==> src/rtl/alu_seq.sv <==
// Clocked execute-stage ALU with a valid/ready handshake on both sides.
// MULTU/DIVU iterate one bit per cycle; all other ops retire one cycle after accept.
module alu_seq #(
  parameter int WIDTH  = 32,
  parameter int MULDIV = 1
) (
  input  logic             clk,
  input  logic             rst_n,
  input  logic             in_valid,
  output logic             in_ready,
  input  logic [3:0]       alucontrol,
  input  logic [WIDTH-1:0] rs,
  input  logic [WIDTH-1:0] rt,
  output logic             out_valid,
  input  logic             out_ready,
  output logic [WIDTH-1:0] result,
  output logic [WIDTH-1:0] result_hi,
  output logic             zero,
  output logic             overflow,
  output logic             div_by_zero,
  output logic             illegal,
  output logic             complete
);

  localparam int CW = $clog2(WIDTH);

  typedef enum logic [1:0] {S_IDLE, S_MUL, S_DIV, S_DONE} state_e;

  typedef enum logic [3:0] {
    OP_AND   = 4'b0000,
    OP_OR    = 4'b0001,
    OP_ADD   = 4'b0010,
    OP_XOR   = 4'b0011,
    OP_SUB   = 4'b0110,
    OP_SLT   = 4'b0111,
    OP_SLTU  = 4'b1000,
    OP_MULTU = 4'b1001,
    OP_DIVU  = 4'b1010,
    OP_NOR   = 4'b1100
  } op_e;

  state_e               state_q, state_d;
  logic [CW-1:0]        cnt_q, cnt_d;
  logic [WIDTH-1:0]     opa_q, opa_d;      // multiplicand / divisor
  logic [WIDTH-1:0]     opb_q, opb_d;      // dividend shifting out, quotient shifting in
  logic [2*WIDTH-1:0]   acc_q, acc_d;      // {product hi, multiplier/product lo}
  logic [WIDTH:0]       rem_q, rem_d;
  logic [WIDTH-1:0]     result_q, result_d;
  logic [WIDTH-1:0]     result_hi_q, result_hi_d;
  logic                 zero_q, zero_d;
  logic                 overflow_q, overflow_d;
  logic                 dbz_q, dbz_d;
  logic                 illegal_q, illegal_d;

  // Shared adder: ADD uses rt, SUB/SLT/SLTU use ~rt with carry-in 1.
  logic                 is_sub;
  logic [WIDTH-1:0]     b_op;
  logic [WIDTH:0]       add_full;
  logic [WIDTH-1:0]     sum;
  logic                 add_ovf;

  assign is_sub   = (alucontrol == OP_SUB) || (alucontrol == OP_SLT) || (alucontrol == OP_SLTU);
  assign b_op     = is_sub ? ~rt : rt;
  assign add_full = {1'b0, rs} + {1'b0, b_op} + {{WIDTH{1'b0}}, is_sub};
  assign sum      = add_full[WIDTH-1:0];
  assign add_ovf  = (rs[WIDTH-1] == b_op[WIDTH-1]) && (sum[WIDTH-1] != rs[WIDTH-1]);

  // One shift-add multiply step: add multiplicand into the high half, then shift right.
  logic [WIDTH:0]       mul_sum;
  logic [2*WIDTH-1:0]   mul_next;

  assign mul_sum  = {1'b0, acc_q[2*WIDTH-1:WIDTH]} + (acc_q[0] ? {1'b0, opa_q} : '0);
  assign mul_next = {mul_sum, acc_q[WIDTH-1:1]};

  // One restoring divide step; the top bit of div_diff is the borrow.
  logic [WIDTH:0]       div_shift;
  logic [WIDTH+1:0]     div_diff;
  logic                 div_ok;
  logic [WIDTH:0]       rem_next;
  logic [WIDTH-1:0]     quo_next;

  assign div_shift = {rem_q[WIDTH-1:0], opb_q[WIDTH-1]};
  assign div_diff  = {1'b0, div_shift} - {2'b0, opa_q};
  assign div_ok    = ~div_diff[WIDTH+1];
  assign rem_next  = div_ok ? div_diff[WIDTH:0] : div_shift;
  assign quo_next  = {opb_q[WIDTH-2:0], div_ok};

  logic                 load_out;
  logic [WIDTH-1:0]     res_v, hi_v;
  logic                 ovf_v, dbz_v, ill_v;

  always_comb begin
    // NOTE: every signal written here gets a default first so no path can infer a latch.
    state_d     = state_q;
    cnt_d       = cnt_q;
    opa_d       = opa_q;
    opb_d       = opb_q;
    acc_d       = acc_q;
    rem_d       = rem_q;
    result_d    = result_q;
    result_hi_d = result_hi_q;
    zero_d      = zero_q;
    overflow_d  = overflow_q;
    dbz_d       = dbz_q;
    illegal_d   = illegal_q;
    load_out    = 1'b0;
    res_v       = '0;
    hi_v        = '0;
    ovf_v       = 1'b0;
    dbz_v       = 1'b0;
    ill_v       = 1'b0;

    unique case (state_q)
      S_IDLE: begin
        if (in_valid) begin
          load_out = 1'b1;
          case (op_e'(alucontrol))
            OP_AND:  res_v = rs & rt;
            OP_OR:   res_v = rs | rt;
            OP_XOR:  res_v = rs ^ rt;
            OP_NOR:  res_v = ~(rs | rt);
            OP_ADD, OP_SUB: begin
              res_v = sum;
              ovf_v = add_ovf;
            end
            OP_SLT:  res_v = {{(WIDTH-1){1'b0}}, sum[WIDTH-1] ^ add_ovf};
            OP_SLTU: res_v = {{(WIDTH-1){1'b0}}, ~add_full[WIDTH]};
            OP_MULTU: begin
              if (MULDIV != 0) begin
                load_out = 1'b0;
                opa_d    = rs;
                acc_d    = {{WIDTH{1'b0}}, rt};
                cnt_d    = '0;
                state_d  = S_MUL;
              end else begin
                ill_v = 1'b1;
              end
            end
            OP_DIVU: begin
              if (MULDIV == 0) begin
                ill_v = 1'b1;
              end else if (rt == '0) begin
                res_v = '1;
                hi_v  = rs;
                dbz_v = 1'b1;
              end else begin
                load_out = 1'b0;
                opa_d    = rt;
                opb_d    = rs;
                rem_d    = '0;
                cnt_d    = '0;
                state_d  = S_DIV;
              end
            end
            default: ill_v = 1'b1;
          endcase
        end
      end

      S_MUL: begin
        acc_d = mul_next;
        cnt_d = cnt_q + 1'b1;
        if (cnt_q == CW'(WIDTH-1)) begin
          load_out = 1'b1;
          res_v    = mul_next[WIDTH-1:0];
          hi_v     = mul_next[2*WIDTH-1:WIDTH];
        end
      end

      S_DIV: begin
        rem_d = rem_next;
        opb_d = quo_next;
        cnt_d = cnt_q + 1'b1;
        if (cnt_q == CW'(WIDTH-1)) begin
          load_out = 1'b1;
          res_v    = quo_next;
          hi_v     = rem_next[WIDTH-1:0];
        end
      end

      S_DONE: begin
        if (out_ready) state_d = S_IDLE;
      end

      default: state_d = S_IDLE;
    endcase

    if (load_out) begin
      state_d     = S_DONE;
      result_d    = res_v;
      result_hi_d = hi_v;
      zero_d      = (res_v == '0);
      overflow_d  = ovf_v;
      dbz_d       = dbz_v;
      illegal_d   = ill_v;
    end
  end

  // NOTE: datapath registers are reset too, because an aborted op must leave every output at 0.
  always_ff @(posedge clk or negedge rst_n) begin
    if (!rst_n) begin
      state_q     <= S_IDLE;
      cnt_q       <= '0;
      opa_q       <= '0;
      opb_q       <= '0;
      acc_q       <= '0;
      rem_q       <= '0;
      result_q    <= '0;
      result_hi_q <= '0;
      zero_q      <= 1'b0;
      overflow_q  <= 1'b0;
      dbz_q       <= 1'b0;
      illegal_q   <= 1'b0;
    end else begin
      // NOTE: non-blocking assignments so every flop samples the pre-edge values.
      state_q     <= state_d;
      cnt_q       <= cnt_d;
      opa_q       <= opa_d;
      opb_q       <= opb_d;
      acc_q       <= acc_d;
      rem_q       <= rem_d;
      result_q    <= result_d;
      result_hi_q <= result_hi_d;
      zero_q      <= zero_d;
      overflow_q  <= overflow_d;
      dbz_q       <= dbz_d;
      illegal_q   <= illegal_d;
    end
  end

  assign in_ready    = (state_q == S_IDLE);
  assign out_valid   = (state_q == S_DONE);
  assign complete    = out_valid;
  assign result      = result_q;
  assign result_hi   = result_hi_q;
  assign zero        = zero_q;
  assign overflow    = overflow_q;
  assign div_by_zero = dbz_q;
  assign illegal     = illegal_q;

endmodule

==> config.mk <==
export PLATFORM = asap7
export DESIGN_NAME = alu_seq
export DESIGN_NICKNAME = d
export VERILOG_FILES = /design/src/rtl/alu_seq.sv
export SDC_FILE = /design/constraint.sdc
export NUM_CORES = 1
export LEC_CHECK = 0
export ABC_AREA = 1
export BUFFER_PORTS_ARGS = -buffer_cell BUFx4_ASAP7_75t_R
export CAP_MARGIN = 25
export CELL_PAD_IN_SITES_DETAIL_PLACEMENT = 0
export CELL_PAD_IN_SITES_GLOBAL_PLACEMENT = 1
export CORE_ASPECT_RATIO = 0.7
export CORE_UTILIZATION = 50
export CORNER = BC
export DETAILED_ROUTE_END_ITERATION = 10
export HOLD_SLACK_MARGIN = 6.0
export PLACE_DENSITY_LB_ADDON = 0.1
export SLEW_MARGIN = 20
export SYNTH_ARGS = -nofsm -noshare
export SYNTH_HDL_FRONTEND = slang
export SYNTH_SLANG_ARGS = --single-unit
==> constraint.sdc <==
# times in ps, capacitances in fF
create_clock -name clk -period 810 [get_ports clk]
set_input_delay 202.5 -clock clk [delete_from_list [all_inputs] [get_ports clk]]
set_output_delay 202.5 -clock clk [all_outputs]
set_load 10 [all_outputs]
==> asap7_excerpts/config.mk <==
# From asap7/config.mk (excerpt)
# The design's config.mk overrides what is set with ?=.
export DONT_USE_CELLS          = *x1p*_ASAP7* *xp*_ASAP7*
export DONT_USE_CELLS          += SDF* ICG*
export MIN_ROUTING_LAYER       ?= M2
export MIN_CLK_ROUTING_LAYER   ?= M4
export MAX_ROUTING_LAYER       ?= M7
==> asap7_excerpts/tech.lef <==
# From asap7/lef/asap7_tech_1x_201209.lef (excerpt)
LAYER M2
  TYPE ROUTING ;
  DIRECTION HORIZONTAL ;
  WIDTH 0.018 ;
  PITCH 0.045 0.036 ;
END M2
LAYER M3
  TYPE ROUTING ;
  DIRECTION VERTICAL ;
  PITCH 0.036 ;
  WIDTH 0.018 ;
END M3
LAYER M4
  TYPE ROUTING ;
  DIRECTION HORIZONTAL ;
  PITCH 0.048 ;
  WIDTH 0.024 ;
END M4
LAYER M5
  TYPE ROUTING ;
  DIRECTION VERTICAL ;
  PITCH 0.048 ;
  WIDTH 0.024 ;
END M5
LAYER M6
  TYPE ROUTING ;
  DIRECTION HORIZONTAL ;
  PITCH 0.064 ;
  WIDTH 0.032 ;
END M6
LAYER M7
  TYPE ROUTING ;
  DIRECTION VERTICAL ;
  PITCH 0.064 ;
  WIDTH 0.032 ;
  TYPE ROUTING ;
  DIRECTION VERTICAL ;
END M7
# From asap7/lef/asap7sc7p5t_28_R_1x_220121a.lef (excerpt)
SITE asap7sc7p5t
  CLASS CORE ;
  SIZE 0.054 BY 0.270 ;
END asap7sc7p5t
==> asap7_excerpts/setRC.tcl <==
# From asap7/setRC.tcl (excerpt)
# Resistance in kohm and capacitance in fF, per um of wire. Final timing uses extracted values instead.
set_layer_rc -layer M2 -resistance 4.62311E-02 -capacitance 1.84542E-01
set_layer_rc -layer M3 -resistance 3.63251E-02 -capacitance 1.53955E-01
set_layer_rc -layer M4 -resistance 2.03083E-02 -capacitance 1.89434E-01
set_layer_rc -layer M5 -resistance 1.93005E-02 -capacitance 1.71593E-01
set_layer_rc -layer M6 -resistance 1.18619E-02 -capacitance 1.76146E-01
set_layer_rc -layer M7 -resistance 1.25311E-02 -capacitance 1.47030E-01
set_wire_rc -signal -resistance 3.23151E-02 -capacitance 1.73323E-01
set_wire_rc -clock -resistance 5.13971E-02 -capacitance 1.44549E-01
==> asap7_excerpts/cells.lib <==
/* Parts of the Liberty data used for synthesis and timing (excerpt, values as in the source). It
   holds, for a selection of cell families, the type with the most total area after synthesis of the
   first run. It also covers part of the worst setup path after layout of the first run. Delay
   tables are given for some arcs of that path. Further tables are examples, with their first few
   index points only. All files have the units and conditions of the first. Other cells, attributes
   and tables are omitted. */
/* asap7/lib/NLDM/asap7sc7p5t_AO_RVT_FF_nldm_211120.lib.gz */
library (asap7sc7p5t_AO_RVT_FF_nldm_211120) {
  delay_model : table_lookup;
  capacitive_load_unit (1,ff);
  leakage_power_unit : "1pW";
  time_unit : "1ps";
  voltage_unit : "1V";
  nom_temperature : 0;
  nom_voltage : 0.77;
  operating_conditions (PVT_0P77V_0C) {
    process : 1;
    temperature : 0;
    voltage : 0.77;
  }
  cell (AO21x1_ASAP7_75t_R) {
    area : 0.08748;
    leakage_power () {
      value : 82.0151;
    }
    pin (Y) {
      direction : output;
      function : "(A1 * A2) + (B)";
    }
    pin (A1) {
      direction : input;
      capacitance : 0.620008;
      rise_capacitance : 0.620008;
      fall_capacitance : 0.611597;
    }
    pin (A2) {
      direction : input;
      capacitance : 0.634173;
      rise_capacitance : 0.634173;
      fall_capacitance : 0.634001;
    }
    pin (B) {
      direction : input;
      capacitance : 0.634463;
      rise_capacitance : 0.626818;
      fall_capacitance : 0.634463;
    }
  }
}
/* asap7/lib/NLDM/asap7sc7p5t_INVBUF_RVT_FF_nldm_220122.lib.gz */
library (asap7sc7p5t_INVBUF_RVT_FF_nldm_211120) {
  cell (INVx1_ASAP7_75t_R) {
    area : 0.04374;
    leakage_power () {
      value : 32.6162;
    }
    pin (Y) {
      direction : output;
      function : "!A";
    }
    pin (A) {
      direction : input;
      capacitance : 0.683716;
      rise_capacitance : 0.683678;
      fall_capacitance : 0.683716;
    }
  }
}
/* asap7/lib/NLDM/asap7sc7p5t_OA_RVT_FF_nldm_211120.lib.gz */
library (asap7sc7p5t_OA_RVT_FF_nldm_211120) {
  lu_table_template (delay_template_7x7_x1) {
    variable_1 : input_net_transition;
    variable_2 : total_output_net_capacitance;
  }
  cell (OAI21x1_ASAP7_75t_R) {
    area : 0.11664;
    leakage_power () {
      value : 91.5746;
    }
    pin (Y) {
      direction : output;
      function : "(!A1 * !A2) + (!B)";
      timing () {
        related_pin : "A1";
        timing_sense : negative_unate;
        timing_type : combinational;
        cell_rise (delay_template_7x7_x1) {
          index_1 ("5, 10, 20, 40, 80, 160, 320");
          index_2 ("0.72, 1.44, 2.88, 5.76, 11.52, 23.04, 46.08");
          values ( \
            "7.6241, 9.54004, 13.247, 20.5936, 35.1885, 64.3767, 122.719", \
            "9.12952, 11.0154, 14.7337, 22.0504, 36.7651, 65.9289, 124.215", \
            "11.6419, 13.9745, 17.9575, 25.3339, 39.8842, 68.9281, 127.262", \
            "15.0582, 18.0923, 23.2044, 31.831, 46.4458, 75.3441, 133.735", \
            "19.9028, 23.8258, 30.5066, 41.588, 58.9753, 88.3953, 146.111", \
            "27.3357, 32.2726, 40.6349, 55.1452, 78.124, 113.971, 172.629", \
            "39.0794, 45.3435, 56.0742, 74.0835, 104.022, 150.002, 223.298" \
          );
        }
      }
    }
    pin (A1) {
      direction : input;
      capacitance : 1.23921;
      rise_capacitance : 1.23921;
      fall_capacitance : 1.22492;
    }
    pin (A2) {
      direction : input;
      capacitance : 1.07892;
      rise_capacitance : 1.07761;
      fall_capacitance : 1.07892;
    }
    pin (B) {
      direction : input;
      capacitance : 1.37889;
      rise_capacitance : 1.37827;
      fall_capacitance : 1.37889;
    }
  }
}
/* asap7/lib/NLDM/asap7sc7p5t_SIMPLE_RVT_FF_nldm_211120.lib.gz */
library (asap7sc7p5t_SIMPLE_RVT_FF_nldm_250407) {
  lu_table_template (delay_template_7x7) {
    variable_1 : input_net_transition;
    variable_2 : total_output_net_capacitance;
  }
  cell (NAND3x1_ASAP7_75t_R) {
    area : 0.16038;
    pin (Y) {
      direction : output;
      function : "(!A) + (!B) + (!C)";
      timing () {
        related_pin : "C";
        timing_sense : negative_unate;
        timing_type : combinational;
        cell_rise (delay_template_7x7) {
          index_1 ("5, 10, 20, 40, 80, 160, 320");
          index_2 ("0.72, 1.44, 2.88, 5.76, 11.52, 23.04, 46.08");
          values ( \
            "10.8829, 12.9302, 16.903, 24.6576, 39.9629, 70.4308, 131.238", \
            "12.5021, 14.5585, 18.5541, 26.3416, 41.675, 72.1383, 132.94", \
            "15.8824, 17.9823, 21.9882, 29.7872, 45.1398, 75.6338, 136.461", \
            "21.3146, 23.981, 28.7165, 36.8085, 52.1741, 82.6925, 143.536", \
            "29.3303, 32.8168, 38.9206, 49.321, 66.3438, 96.8911, 157.764", \
            "41.6878, 46.1812, 53.8823, 67.5979, 89.7058, 125.17, 186.273", \
            "61.5529, 67.1252, 77.2317, 94.8229, 123.673, 170.141, 242.451" \
          );
        }
      }
    }
    pin (A) {
      direction : input;
      capacitance : 1.42068;
      rise_capacitance : 1.41627;
      fall_capacitance : 1.42068;
    }
    pin (B) {
      direction : input;
      capacitance : 1.38196;
      rise_capacitance : 1.38196;
      fall_capacitance : 1.33708;
    }
    pin (C) {
      direction : input;
      capacitance : 1.33341;
      rise_capacitance : 1.33341;
      fall_capacitance : 1.28371;
    }
  }
  cell (NOR2x1_ASAP7_75t_R) {
    area : 0.08748;
    cell_leakage_power : 45.8729;
    leakage_power () {
      value : 45.8729;
    }
    pin (Y) {
      direction : output;
      function : "(!A * !B)";
      timing () {
        related_pin : "B";
        timing_sense : negative_unate;
        timing_type : combinational;
        cell_fall (delay_template_7x7) {
          index_1 ("5, 10, 20, 40, 80, 160, 320");
          index_2 ("0.72, 1.44, 2.88, 5.76, 11.52, 23.04, 46.08");
          values ( \
            "5.76459, 7.58798, 11.061, 17.8188, 31.1867, 57.8425, 111.108", \
            "7.09374, 9.07232, 12.5792, 19.3799, 32.7821, 59.4597, 112.744", \
            "8.81029, 11.4265, 15.6103, 22.5113, 35.9617, 62.696, 115.993", \
            "11.1162, 14.5169, 20.0074, 28.5541, 42.3803, 69.1332, 122.453", \
            "14.1667, 18.6409, 25.8586, 37.1815, 54.4579, 82.1005, 135.469", \
            "18.2503, 24.149, 33.5791, 48.4299, 71.3225, 106.142, 161.47", \
            "23.5388, 31.4111, 43.8414, 63.4648, 93.5587, 139.744, 209.659" \
          );
        }
      }
    }
    pin (A) {
      direction : input;
      capacitance : 1.08944;
      rise_capacitance : 1.05275;
      fall_capacitance : 1.08944;
    }
    pin (B) {
      direction : input;
      capacitance : 1.10419;
      rise_capacitance : 1.10419;
      fall_capacitance : 1.10223;
    }
  }
}
/* asap7/lib/NLDM/asap7sc7p5t_SEQ_RVT_FF_nldm_220123.lib */
library (asap7sc7p5t_SEQ_RVT_FF_nldm_220123) {
  power_lut_template (passive_power_template_7x1) {
    variable_1 : input_transition_time;
  }
  cell (DFFASRHQNx1_ASAP7_75t_R) {
    area : 0.37908;
    leakage_power () {
      value : 190.671;
    }
    pin (QN) {
      direction : output;
      function : "IQN";
    }
    pin (CLK) {
      direction : input;
      capacitance : 0.503152;
      rise_capacitance : 0.503152;
      fall_capacitance : 0.502958;
      internal_power () {
        when : "(!D * !RESETN * !SETN * !QN)";
        rise_power (passive_power_template_7x1) {
          index_1 ("5, 10");
          values ( \
            "0.3345, 0.32966" \
          );
        }
      }
    }
    pin (D) {
      direction : input;
      capacitance : 0.623429;
      rise_capacitance : 0.623429;
      fall_capacitance : 0.620511;
    }
    pin (RESETN) {
      direction : input;
      capacitance : 0.802909;
      rise_capacitance : 0.802909;
      fall_capacitance : 0.800303;
    }
    pin (SETN) {
      direction : input;
      capacitance : 1.16446;
      rise_capacitance : 1.16211;
      fall_capacitance : 1.16446;
    }
    ff (IQN,IQNN) {
      clear : "!SETN";
      clocked_on : "CLK";
      next_state : "!D";
      preset : "!RESETN";
    }
  }
}
Cells and area after synthesis of the first run, for the excerpt's cell types
{"cell": "DFFASRHQNx1", "n": 235, "total_area_um2": 89.084}
{"cell": "AO21x1", "n": 370, "total_area_um2": 32.368}
{"cell": "NOR2x1", "n": 283, "total_area_um2": 24.757}
{"cell": "OAI21x1", "n": 187, "total_area_um2": 21.812}
{"cell": "INVx1", "n": 437, "total_area_um2": 19.114}
{"cell": "NAND3x1", "n": 46, "total_area_um2": 7.377}
{"cell": "types not in the excerpt (35)", "n": 1266, "total_area_um2": 132.736}
{"cell": "all cells", "n": 2824, "total_area_um2": 327.248}

Slew, load and delay along the final worst setup path of the first run
Extracted parasitics: loads include the wires, and delays are computed at the effective capacitance, not at the whole load.
{"block": "layout_path_start", "kind": "input-to-reg", "port_arrival_ps": 202.5}
{"cell": "BUFx4", "pins": "A -> Y", "edge_in_out": "fall -> fall", "wire_delay_in_ps": 0.1, "input_transition_ps": 0.2, "load_cap_fF": 7.01, "arc_delay_ps": 20.8, "out_arrival_ps": 223.4}
{"cell": "INVx4", "pins": "A -> Y", "edge_in_out": "fall -> rise", "wire_delay_in_ps": 0.4, "input_transition_ps": 14.8, "load_cap_fF": 6.57, "arc_delay_ps": 10.4, "out_arrival_ps": 234.1}
{"cell": "NAND3x1", "pins": "A -> Y", "edge_in_out": "rise -> fall", "wire_delay_in_ps": 0.3, "input_transition_ps": 13.8, "load_cap_fF": 27.33, "arc_delay_ps": 57.0, "out_arrival_ps": 291.4}
{"cell": "NAND2x2", "pins": "A -> Y", "edge_in_out": "fall -> rise", "wire_delay_in_ps": 4.6, "input_transition_ps": 134.7, "load_cap_fF": 35.68, "arc_delay_ps": 91.0, "out_arrival_ps": 387.0}
{"cell": "XOR2x2", "pins": "A -> Y", "edge_in_out": "rise -> fall", "wire_delay_in_ps": 16.7, "input_transition_ps": 152.2, "load_cap_fF": 2.27, "arc_delay_ps": 47.9, "out_arrival_ps": 451.5}
{"cell": "XOR2x2", "pins": "A -> Y", "edge_in_out": "fall -> fall", "wire_delay_in_ps": 0.2, "input_transition_ps": 14.3, "load_cap_fF": 3.20, "arc_delay_ps": 24.6, "out_arrival_ps": 476.3}
{"cell": "INVx1", "pins": "A -> Y", "edge_in_out": "fall -> rise", "wire_delay_in_ps": 0.2, "input_transition_ps": 13.4, "load_cap_fF": 3.77, "arc_delay_ps": 16.0, "out_arrival_ps": 492.5}
{"cell": "NOR2x1", "pins": "B -> Y", "edge_in_out": "rise -> fall", "wire_delay_in_ps": 0.3, "input_transition_ps": 25.8, "load_cap_fF": 3.55, "arc_delay_ps": 18.5, "out_arrival_ps": 511.2}
{"cell": "NAND2x1", "pins": "A -> Y", "edge_in_out": "fall -> rise", "wire_delay_in_ps": 0.2, "input_transition_ps": 24.9, "load_cap_fF": 3.83, "arc_delay_ps": 22.8, "out_arrival_ps": 534.2}
{"cell": "NOR2x1", "pins": "B -> Y", "edge_in_out": "rise -> fall", "wire_delay_in_ps": 0.1, "input_transition_ps": 30.7, "load_cap_fF": 2.59, "arc_delay_ps": 16.9, "out_arrival_ps": 551.2}
{"cell": "NAND3x1", "pins": "C -> Y", "edge_in_out": "fall -> rise", "wire_delay_in_ps": 0.2, "input_transition_ps": 20.4, "load_cap_fF": 2.74, "arc_delay_ps": 21.7, "out_arrival_ps": 573.0}
{"cell": "NAND2x1", "pins": "B -> Y", "edge_in_out": "rise -> fall", "wire_delay_in_ps": 0.2, "input_transition_ps": 27.3, "load_cap_fF": 2.23, "arc_delay_ps": 13.1, "out_arrival_ps": 586.3}
{"cell": "XOR2x2", "pins": "A -> Y", "edge_in_out": "fall -> rise", "wire_delay_in_ps": 0.2, "input_transition_ps": 17.6, "load_cap_fF": 1.15, "arc_delay_ps": 26.4, "out_arrival_ps": 612.9}
{"cell": "OAI21x1", "pins": "A2 -> Y", "edge_in_out": "rise -> fall", "wire_delay_in_ps": 0.1, "input_transition_ps": 8.2, "load_cap_fF": 1.13, "arc_delay_ps": 7.6, "out_arrival_ps": 620.6}
{"cell": "AOI21x1", "pins": "A2 -> Y", "edge_in_out": "fall -> rise", "wire_delay_in_ps": 0.1, "input_transition_ps": 25.8, "load_cap_fF": 2.33, "arc_delay_ps": 16.2, "out_arrival_ps": 636.8}
{"cell": "NAND2x1", "pins": "A -> Y", "edge_in_out": "rise -> fall", "wire_delay_in_ps": 0.2, "input_transition_ps": 30.1, "load_cap_fF": 1.18, "arc_delay_ps": 9.7, "out_arrival_ps": 646.7}
{"cell": "NOR2x1", "pins": "A -> Y", "edge_in_out": "fall -> rise", "wire_delay_in_ps": 0.1, "input_transition_ps": 13.8, "load_cap_fF": 1.30, "arc_delay_ps": 10.3, "out_arrival_ps": 657.1}
{"cell": "NAND2x1", "pins": "A -> Y", "edge_in_out": "rise -> fall", "wire_delay_in_ps": 0.2, "input_transition_ps": 12.6, "load_cap_fF": 1.38, "arc_delay_ps": 8.4, "out_arrival_ps": 665.6}
{"cell": "OAI21x1", "pins": "A1 -> Y", "edge_in_out": "fall -> rise", "wire_delay_in_ps": 0.1, "input_transition_ps": 11.2, "load_cap_fF": 0.85, "arc_delay_ps": 9.8, "out_arrival_ps": 675.5}
{"block": "layout_capture", "arrival_time_ps": 675.6, "required_ps": 858.9, "setup_slack_ps": 183.3}

==> flow_summary.yaml, run 1 <==
outcome:
  status: "finished, final reports clean"
power:
  peakVddDrop_uv: 3320
  switching_share_pct: 46.89
  powerDensity_nw_per_um2: 10100
  internal_power_mw: 1.906
  power_frac_comb_pct: 67.3
  power.switching_mw: 1.683
  finalPower_mw: 3.589
  seq_power_share_pct: 22.7
  p_leak_nw: 201.6
  p_clk_share_pct: 9.9
placed_design:
  dp_hpwl_um: 7085
  placed_area_um2: 349.1
  routabilityCongestion: 0.6500
  place_inst: 3274
  post-place-ws_ps: 129.8
  portBuffers: 142
setup_path:
  path_buf_inv: 3
  crit_path_frequent_cell: "NAND2x1"
  worstPathMaxFanout: 26
  crit_family: "simple AND/OR/NAND/NOR gates"
  critPathCaptureType: "flop"
  slowest_delay_ps: 91
  crit_required_ps: 859
  start_kind: "input port"
  critPathSlowestCell: "NAND2x2"
  path_class: "in -> reg"
  arrival_ps: 676
  cp_cell_sequence: "BUFx4, INVx4, NAND3x1, NAND2x2, XOR2x2, XOR2x2, INVx1, NOR2x1, NAND2x1, NOR2x1, NAND3x1, NAND2x1, XOR2x2, OAI21x1, AOI21x1, NAND2x1, NOR2x1, NAND2x1, OAI21x1"
cts:
  clockBufferDepth: 3
  cts_buffers: 15
  ctsResizeCount: 0
  cts_sinks: 235
  postCtsHoldBufs: 0
  clkTransAtPathRegs_ps: 13
  worst_skew_pair.late_latency_ps: 69
  cts_tree: "built"
  cts_setup_buffers: 0
  h-tree-depth: 1
  cts_root_buffer: "BUFx8"
logic_synthesis:
  ys_types: 41
  ys_seq_area_share_pct: 27.22
  yosysTopAreaCellShare_pct: 27.22
  yosys_warnings: 1
  synth_area_um2: 327.2
  yosysTopAreaCell: "DFFASRHQNx1"
  synthTopCellsByArea: "DFFASRHQNx1, AO21x1, NOR2x1"
  avgSynthCellArea_um2: 0.1159
  synth_cells: 2824
  ys_ff_latch: 235
floorplan:
  die_area_um2: 762.4
  core-area_um2: 642.5
  die_x_um: 32.58
  rows: 78
  ioPinCount: 143
  start_util_pct: 50.93
  die_y_um: 23.40
sta:
  relSlewSlack_pct: 26.64
  setup_tns_ps: 0
  hold_slack_ps: 38.25
  tightest_slew_ps: 234.7
  setup_viol: 0
  skew_ps: 9.456
  layout_setup_ws_ps: 183.3
  hold_viol_final: 0
  finalCritPeriodShare_pct: 77.37
  max_freq_mhz: 1596
  rsz0062_at_grt: "no"
  period_needed_ps: 626.7
  final_max_slew_viol_count: 0
final_layout:
  n_antenna_cell: 0
  multi_input_area_um2: 207.3
  n_fill_cell: 3695
  drive_gt1_share_pct: 21.64
  finish.utilization_pct: 55.32
  final_cell_mix: "INVx1, AO21x1, NOR2x1"
  final_nets: 3172
  regArea_um2: 89.08
  syn_to_final_growth_pct: 8.612
  final_common_cell: "INVx1"
  fin_area_um2: 355.4
  layout.cells.non_filler: 3301
detailed_routing:
  drc: 0
  first_pass_iters: 4
  vias: 26650
  wl_per_cell_um: 2.779
  via_per_inst: 8.072
  drt-initial-drc-count: 559
  wl_um: 9175
  ant_nets: 0
global_routing:
  grt_start_max_net_pins: 71
  grt_pass1_vias: 23200
  grt_usage_pct: 14.08
  grt_first_pass_wirelength_um: 13590
  globalRouteOverflowTotal: 0
flow_run:
  cap_violations: 0
worst_hold_path:
  min_path_type: "reg -> reg"
-- worst reg2reg max path, delay by kind of cell, from the launching register on --
kind / cells / stage delay [ps]
AO/OA/AOI/OAI: 11 / 194
buffers and inverters: 3 / 119
AND/OR/NAND/NOR: 3 / 106
flip-flops: 1 / 63
-- layout make-up --
class | count | area share [%]
multi-input combinational | 1997 | 58.32
clock buffer | 18 | 1.428
sequential | 235 | 25.06
inverter | 439 | 5.427
tap | 196 | 1.608
timing repair buffer | 174 | 5.025
tie | 235 | 2.892
clock inverter | 7 | 0.2338
-- cells by family (layout without fill, tap and decap cells) --
| logic type | after synthesis | count (layout) | synth area share [%] |
|---|---|---|---|
| xor+xnor | 108 | 108 | 5.306 |
| flops | 235 | 235 | 27.22 |
| compound gates | 964 | 964 | 31.66 |
| simple gates | 913 | 913 | 25.81 |
| buf+inv | 591 | 638 | 9.441 |
| fa+ha+maj | 12 | 12 | 0.5480 |
| other cells | 1 | 235 | 0.01337 |
-- power groups by stage --
| stage | Combinational (mW) | Clock [mW] | Sequential [mW] |
|---|---|---|---|
| after CTS | 2.40 | 0.358 | 0.817 |
| after floorplan | 2.11 | 0 | 0.794 |
| final | 2.42 | 0.356 | 0.816 |
| after detailed placement | 2.39 | 0 | 0.825 |
| after global routing | 2.51 | 0.371 | 0.827 |
| after global placement | 2.37 | 0 | 0.824 |
-- routing by layer --
layer	up-vias	global-route usage (%)	wire [µm]
M7	-	0	0
M6	0	0	1
M5	4	1.907	193
M4	170	3.787	1192
M3	2049	26.55	4156
M2	14830	36.77	3632
M1	9595	-	-
-- worst paths after layout --
check | from | to | slack [ps] | cells past startpoint
worst max-delay path | alucontrol[3] | zero | 183 | 19
worst min-delay path | acc_q[33] | acc_q[33] | 38 | 1
worst max register to register | opb_q[31] | result_hi[1] | 308 | 17
worst min register to register | acc_q[33] | acc_q[33] | 38 | 1
max in group asynchronous | rst_n | opa_q[19] | 492 | 2
min in group asynchronous | rst_n | acc_q[8] | 151 | 1
-- state kept, by name, summed over array words and instances, names as in the netlist --
register and count:
zero 1, cnt_q 5, opb_q 32, opa_q 32
state_q 2, acc_q 64, illegal 1, result_hi 32
overflow 1, div_by_zero 1, rem_q 32, result 32
-- Yosys cell counts, drive strengths merged --
library cell and n:
OR4 21, OR2 24, NOR2 286, OR3 8, AO221 39, AO211 1
AND3 141, OA21 105, AOI221 6, AOI22 4, XNOR2 40, TIEHI 1
BUF 152, OA22 28, OA211 21, DFFASRHQN 235, FA 3, MAJ 9
AND4 1, OR5 2, AOI211 8, NAND3 46, AOI21 172, AO32 9
XOR2 68, AO22 6, OAI21 187, INV 439, AND2 167, NAND2 211
OAI22 8, AO21 370, NOR3 6
No activity file was read; power rests on OpenSTA's default activity.
==> run 2: changes to the inputs <==
--- a/config.mk
+++ b/config.mk
@@ -5,7 +5,7 @@
 export SDC_FILE = /design/constraint.sdc
 export NUM_CORES = 1
 export LEC_CHECK = 0
-export ABC_AREA = 1
+export ABC_AREA = 0
 export BUFFER_PORTS_ARGS = -buffer_cell BUFx4_ASAP7_75t_R
 export CAP_MARGIN = 25
 export CELL_PAD_IN_SITES_DETAIL_PLACEMENT = 0
==> constraint.sdc (replaced) <==
# times in ps, capacitances in fF
create_clock -name clk -period 586 [get_ports clk]
set_input_delay 146.5 -clock clk [delete_from_list [all_inputs] [get_ports clk]]
set_output_delay 146.5 -clock clk [all_outputs]
set_load 10 [all_outputs]
==> run 2 against run 1 <==
Compared with the run above: worst setup slack lost 130 ps; wire length grew 10%; clock skew shrank 0.20 ps; cell area grew 1.4%; global-route usage grew 0.90 points; first-iteration DRC count grew 45%; register-to-register slack lost 220 ps; area after synthesis grew 3.1%; non-clock buffer count grew 14; critical path type unchanged.
==> flow_summary.yaml, run 2 <==
global_routing:
  grt_first_pass_wirelength_um: 14600
  globalRouteOverflowTotal: 0
  grt_start_max_net_pins: 70
  grt_usage_pct: 14.98
  grt_pass1_vias: 23740
detailed_routing:
  drt-initial-drc-count: 809
  wl_um: 10120
  via_per_inst: 9.193
  wl_per_cell_um: 3.274
  first_pass_iters: 4
  drc: 0
  ant_nets: 0
  vias: 28410
final_layout:
  drive_gt1_share_pct: 38.04
  largest_register_ff_count: 64
  final_cell_mix: "INVx1, AO21x1, DFFASRHQNx1, TIEHIx1, XNOR2x2"
  fin_area_um2: 360.6
  final_nets: 2955
  syn_to_final_growth_pct: 6.820
  layout.cells.non_filler: 3090
  regMostFlops: "acc_q"
  final_common_cell: "INVx1"
  n_antenna_cell: 0
placed_design:
  placed_area_um2: 354.6
  place_inst: 3064
  dp_hpwl_um: 7431
  post-place-ws_ps: 7.573
  portBuffers: 142
  routabilityCongestion: 0.6390
logic_synthesis:
  yosysMostFrequentCell: "INVx1"
  avgSynthCellArea_um2: 0.1258
  synth_top_cells_by_count: "INVx1, AO21x1, DFFASRHQNx1, BUFx2, XNOR2x2"
  synth_cells: 2684
  ys.flop_type: "DFFASRHQNx1"
  ys_ff_latch: 235
  yosysTopAreaCell: "DFFASRHQNx1"
  synthTopCellsByArea: "DFFASRHQNx1, XNOR2x2, AO21x1"
  ys_types: 53
  synth_area_um2: 337.6
  ys_seq_area_share_pct: 26.39
  yosysTopAreaCellShare_pct: 26.39
  synthArstFlopShare_pct: 100.0
  yosys_warnings: 1
cts:
  postCtsHoldBufs: 0
  cts_buffers: 15
  clockBufferDepth: 3
  cts_tree: "built"
  worst_skew_pair.late_latency_ps: 70
  cts_root_buffer: "BUFx8"
  cts_setup_buffers: 0
  clkTransAtPathRegs_ps: 18
  ctsResizeCount: 0
  cts_sinks: 235
  h-tree-depth: 1
sta:
  period_needed_ps: 535.9
  skew_ps: 9.255
  finalCritPeriodShare_pct: 91.44
  setup_viol: 0
  layout_setup_ws_ps: 50.14
  rsz0062_at_grt: "no"
  max_freq_mhz: 1866
  relSlewSlack_pct: 20.51
  hold_viol_final: 0
  setup_tns_ps: 0
  tightest_slew_ps: 254.4
  final_max_slew_viol_count: 0
worst_hold_path:
  min-delay-start: "opb_q[10]"
  min_path_type: "reg -> reg"
floorplan:
  die_y_um: 23.74
  ioPinCount: 143
  rows: 80
  die_area_um2: 784.7
  core-area_um2: 669.5
  die_x_um: 33.06
  start_util_pct: 50.42
setup_path:
  critPathCaptureType: "flop"
  arrival_ps: 585
  start_kind: "input port"
  crit_start: "alucontrol[1]"
  worstPathMaxFanout: 52
  crit_required_ps: 635
  path_class: "in -> reg"
  r2r_start: "acc_q[32]"
power:
  peakVddDrop_uv: 6699
  p_leak_nw: 223.6
  powerDensity_nw_per_um2: 16210
  finalPower_mw: 5.846
flow_run:
  cap_violations: 0
outcome:
  status: "finished, final reports clean"
## run 2: cell count changes after synthesis, moves of 35 or more
cell,delta
XOR2x2,-35
OR3x1,+80
XNOR2x2,+170
BUFx2,+88
AOI21x1,-81
AO21x1,-129
INVx1,-181
NOR2x1,-205
NAND3x1,-41
OA211x2,+131
OAI21x1,-147
AO32x1,+61
NAND2x1,-47
AND4x1,+42
## run 2: worst paths after layout
path                                      end  slack [ps]  depth (start not counted)
worst max-delay path                     zero          50                         16
worst min-delay path                opb_q[11]          37                          1
worst max register to register  result_hi[28]          92                         17
worst min register to register      opb_q[11]          37                          1
max in group asynchronous            opb_q[8]         362                          2
min in group asynchronous       result_hi[24]          84                          1
## run 2: cells by family (layout without fill, tap and decap cells)
group / Yosys count / after routing / synth area share, %
AOI/OAI and AO/OA: 907 / 907 / 31.28
and+or+nand+nor: 756 / 756 / 20.27
buffers and inverters: 500 / 471 / 8.820
xor gates and xnor gates: 241 / 241 / 11.45
DFF: 235 / 235 / 26.39
adders and majority gates: 44 / 44 / 1.775
other: 1 / 235 / 0.01296
## run 2: layer usage
metal / track usage [%] / up-vias / part of all wire [%] / routed length [µm]
M1: - / 9646 / - / -
M2: 38.85 / 16100 / 39 / 3902
M3: 27.89 / 2463 / 45 / 4524
M4: 5.395 / 178 / 15 / 1501
M5: 1.376 / 18 / 1.5 / 153
M6: 0.1727 / 0 / 0.37 / 37
M7: 0 / - / 0 / 0
## run 2: layout make-up
cell class	count	area (µm²)
clock buffer	21	5.234
clock inverter	5	0.7436
fill	3670	308.9
inverter	257	11.28
multi-input combinational	1948	218.8
sequential	235	89.08
tap	201	5.861
tie	235	10.28
timing repair buffer	188	19.29
## run 2: worst max-delay path: stages
cell and delay [ps]:
BUFx4 20, OR2x2 21, OR3x1 27, BUFx6f 23, NAND2x2 41, BUFx6f 25
XNOR2x2 31, AND4x1 29, AND4x1 24, OA31x2 22, AO21x1 18, XNOR2x2 22
OA222x2 28, AND5x1 27, AND5x1 28, AO32x2 21
## run 2: power breakdown
part	switching [mW]	leakage (nW)	internal [mW]
clock network	0.243	5.54	0.255
logic	1.97	191	2.07
registers	0.347	27.2	0.959
## run 2: stage by stage
| stage | hold slack [ps] | util (%) |
|---|---|---|
| 3_5_place_dp | 39.10 | 52.96 |
| 3_3_place_gp | 38.33 | 52.96 |
| 2_1_floorplan | 36.87 | - |
| 4_1_cts | 37.55 | 53.86 |
| 6_report | 37.36 | 53.86 |
| 5_1_grt | 39.95 | 53.86 |
==> run 3: changes to the inputs <==
--- a/config.mk
+++ b/config.mk
@@ -16,6 +16,7 @@
 export DETAILED_ROUTE_END_ITERATION = 10
 export HOLD_SLACK_MARGIN = 6.0
 export PLACE_DENSITY_LB_ADDON = 0.1
+export REMOVE_ABC_BUFFERS = 1
 export SLEW_MARGIN = 20
 export SYNTH_ARGS = -nofsm -noshare
 export SYNTH_HDL_FRONTEND = slang
==> run 3 against run 2 <==
Compared with the run above: non-clock buffer count shrank 1; final cell count is 0.13% lower; largest power group unchanged; sequential power is essentially flat; sequential cell count unchanged; die area unchanged; largest cell class unchanged; combinational power is essentially flat; highest routed layer is now M5.
==> flow_summary.yaml, run 3 (synthesis results as in run 2) <==
cts:
  clkTransAtPathRegs_ps: 15
  cts_buffers: 15
  cts_tree: "built"
  cts_root_buffer: "BUFx8"
  cts_sinks: 235
  cts_setup_buffers: 0
  clockBufferDepth: 3
  ctsResizeCount: 0
  worst_skew_pair.late_latency_ps: 67
  h-tree-depth: 1
  postCtsHoldBufs: 0
floorplan:
  ioPinCount: 143
  core-area_um2: 669.5
  die_x_um: 33.06
  rows: 80
  die_y_um: 23.74
  start_util_pct: 50.42
  die_area_um2: 784.7
final_layout:
  largest_register_ff_count: 64
  drive_gt1_share_pct: 37.95
  final_cell_mix: "INVx1, AO21x1, DFFASRHQNx1, TIEHIx1, XNOR2x2"
  final_common_cell: "INVx1"
  regArea_um2: 89.08
  finish.utilization_pct: 53.71
  regMostFlops: "acc_q"
  final_nets: 2954
  fin_area_um2: 359.6
  syn_to_final_growth_pct: 6.535
  multi_input_area_um2: 218.8
  n_antenna_cell: 0
  n_fill_cell: 3624
sta:
  max_freq_mhz: 1942
  rsz0062_at_grt: "no"
  finalCritPeriodShare_pct: 87.87
  hold_slack_ps: 38.54
  period_needed_ps: 514.9
  relSlewSlack_pct: 19.23
  setup_viol: 0
  final_max_slew_viol_count: 0
  skew_ps: 7.970
  tightest_slew_ps: 258.5
  hold_viol_final: 0
power:
  finalPower_mw: 5.819
  peakVddDrop_uv: 6125
  p_leak_nw: 222.7
  powerDensity_nw_per_um2: 16180
setup_path:
  cp_cell_sequence: "BUFx4, OR2x2, OR3x1, BUFx6f, BUFx6f, AND3x1, OA21x2, OR3x1, AO21x1, AO221x1, AO221x1, XNOR2x2, OA222x2, AND5x1, AND5x1, AO32x2"
  start_kind: "input port"
  slowest_delay_ps: 30
  path_class: "in -> reg"
  crit_required_ps: 634
  critPathSlowestCell: "AND5x1"
  worstPathMaxFanout: 34
  critPathCaptureType: "flop"
  regToRegSetupSlack_ps: 90
  arrival_ps: 563
placed_design:
  routabilityCongestion: 0.6698
  portBuffers: 142
  placed_area_um2: 354.2
  dp_hpwl_um: 7280
detailed_routing:
  drc: 0
  via_per_inst: 9.067
  ant_nets: 0
  drt-initial-drc-count: 792
  first_pass_iters: 6
  wl_um: 9947
  wl_per_cell_um: 3.223
  vias: 27980
worst_hold_path:
  min_path_type: "reg -> reg"
global_routing:
  grt_start_max_net_pins: 93
  grt_first_pass_wirelength_um: 14380
  grt_pass1_vias: 23710
  globalRouteOverflowTotal: 0
  grt_usage_pct: 14.70
flow_run:
  cap_violations: 0
outcome:
  status: "finished, final reports clean"
run 3: cell types whose count changed in the layout (fill, tap and decap cells not counted), sizes merged:
cell / delta
BUF: -2
CKINVDC: -1
INV: -1
run 3: area by class of cell:
type / instances / share of cell area [%]
clock inverters: 3 / 0.06487
flip-flops and latches: 235 / 24.77
well taps: 201 / 1.630
tie cells: 235 / 2.858
repair buffers: 187 / 5.258
inverters: 257 / 3.138
clock buffers: 20 / 1.435
multi-input cells: 1948 / 60.84
run 3: critical path, delay by kind of cell:
family                    cells  cell delay [ps]
xor gates and xnor gates      1               21
and+or+nand+nor               6              160
buffers and inverters         3               66
AOI/OAI and AO/OA             6              144
run 3: per-stage QoR:
step,instances,worst slack [ps],setup TNS (ps)
5_1_grt,3086,70.89,0
3_3_place_gp,3063,22.60,0
2_1_floorplan,2675,-67.93,-165.8
6_report,3086,71.10,0
3_5_place_dp,3063,15.29,0
4_1_cts,3086,81.30,0
run 3: worst paths after layout:
kind / start / to / cells after the start
max: alucontrol[0] / zero / 16
min: acc_q[12] / acc_q[11] / 1
max reg2reg: opa_q[0] / result_hi[28] / 17
min reg2reg: acc_q[12] / acc_q[11] / 1
max in group asynchronous: rst_n / acc_q[9] / 2
min in group asynchronous: rst_n / acc_q[56] / 1
run 3: metal layers:
layer  vias up  wire length (µm)  GRT usage [%]
M1        9642                 -              -
M2       15880              3887          38.06
M3        2292              4583          28.35
M4         169              1289          3.805
M5           0               186          1.750
M6           0                 0              0
M7           -                 0              0
run 3: power by group:
group | internal, mW | total (mW) | switching [mW]
sequential | 0.959 | 1.30 | 0.345
combinational | 2.07 | 4.03 | 1.97
clock | 0.248 | 0.481 | 0.233
total | 3.27 | 5.82 | 2.55
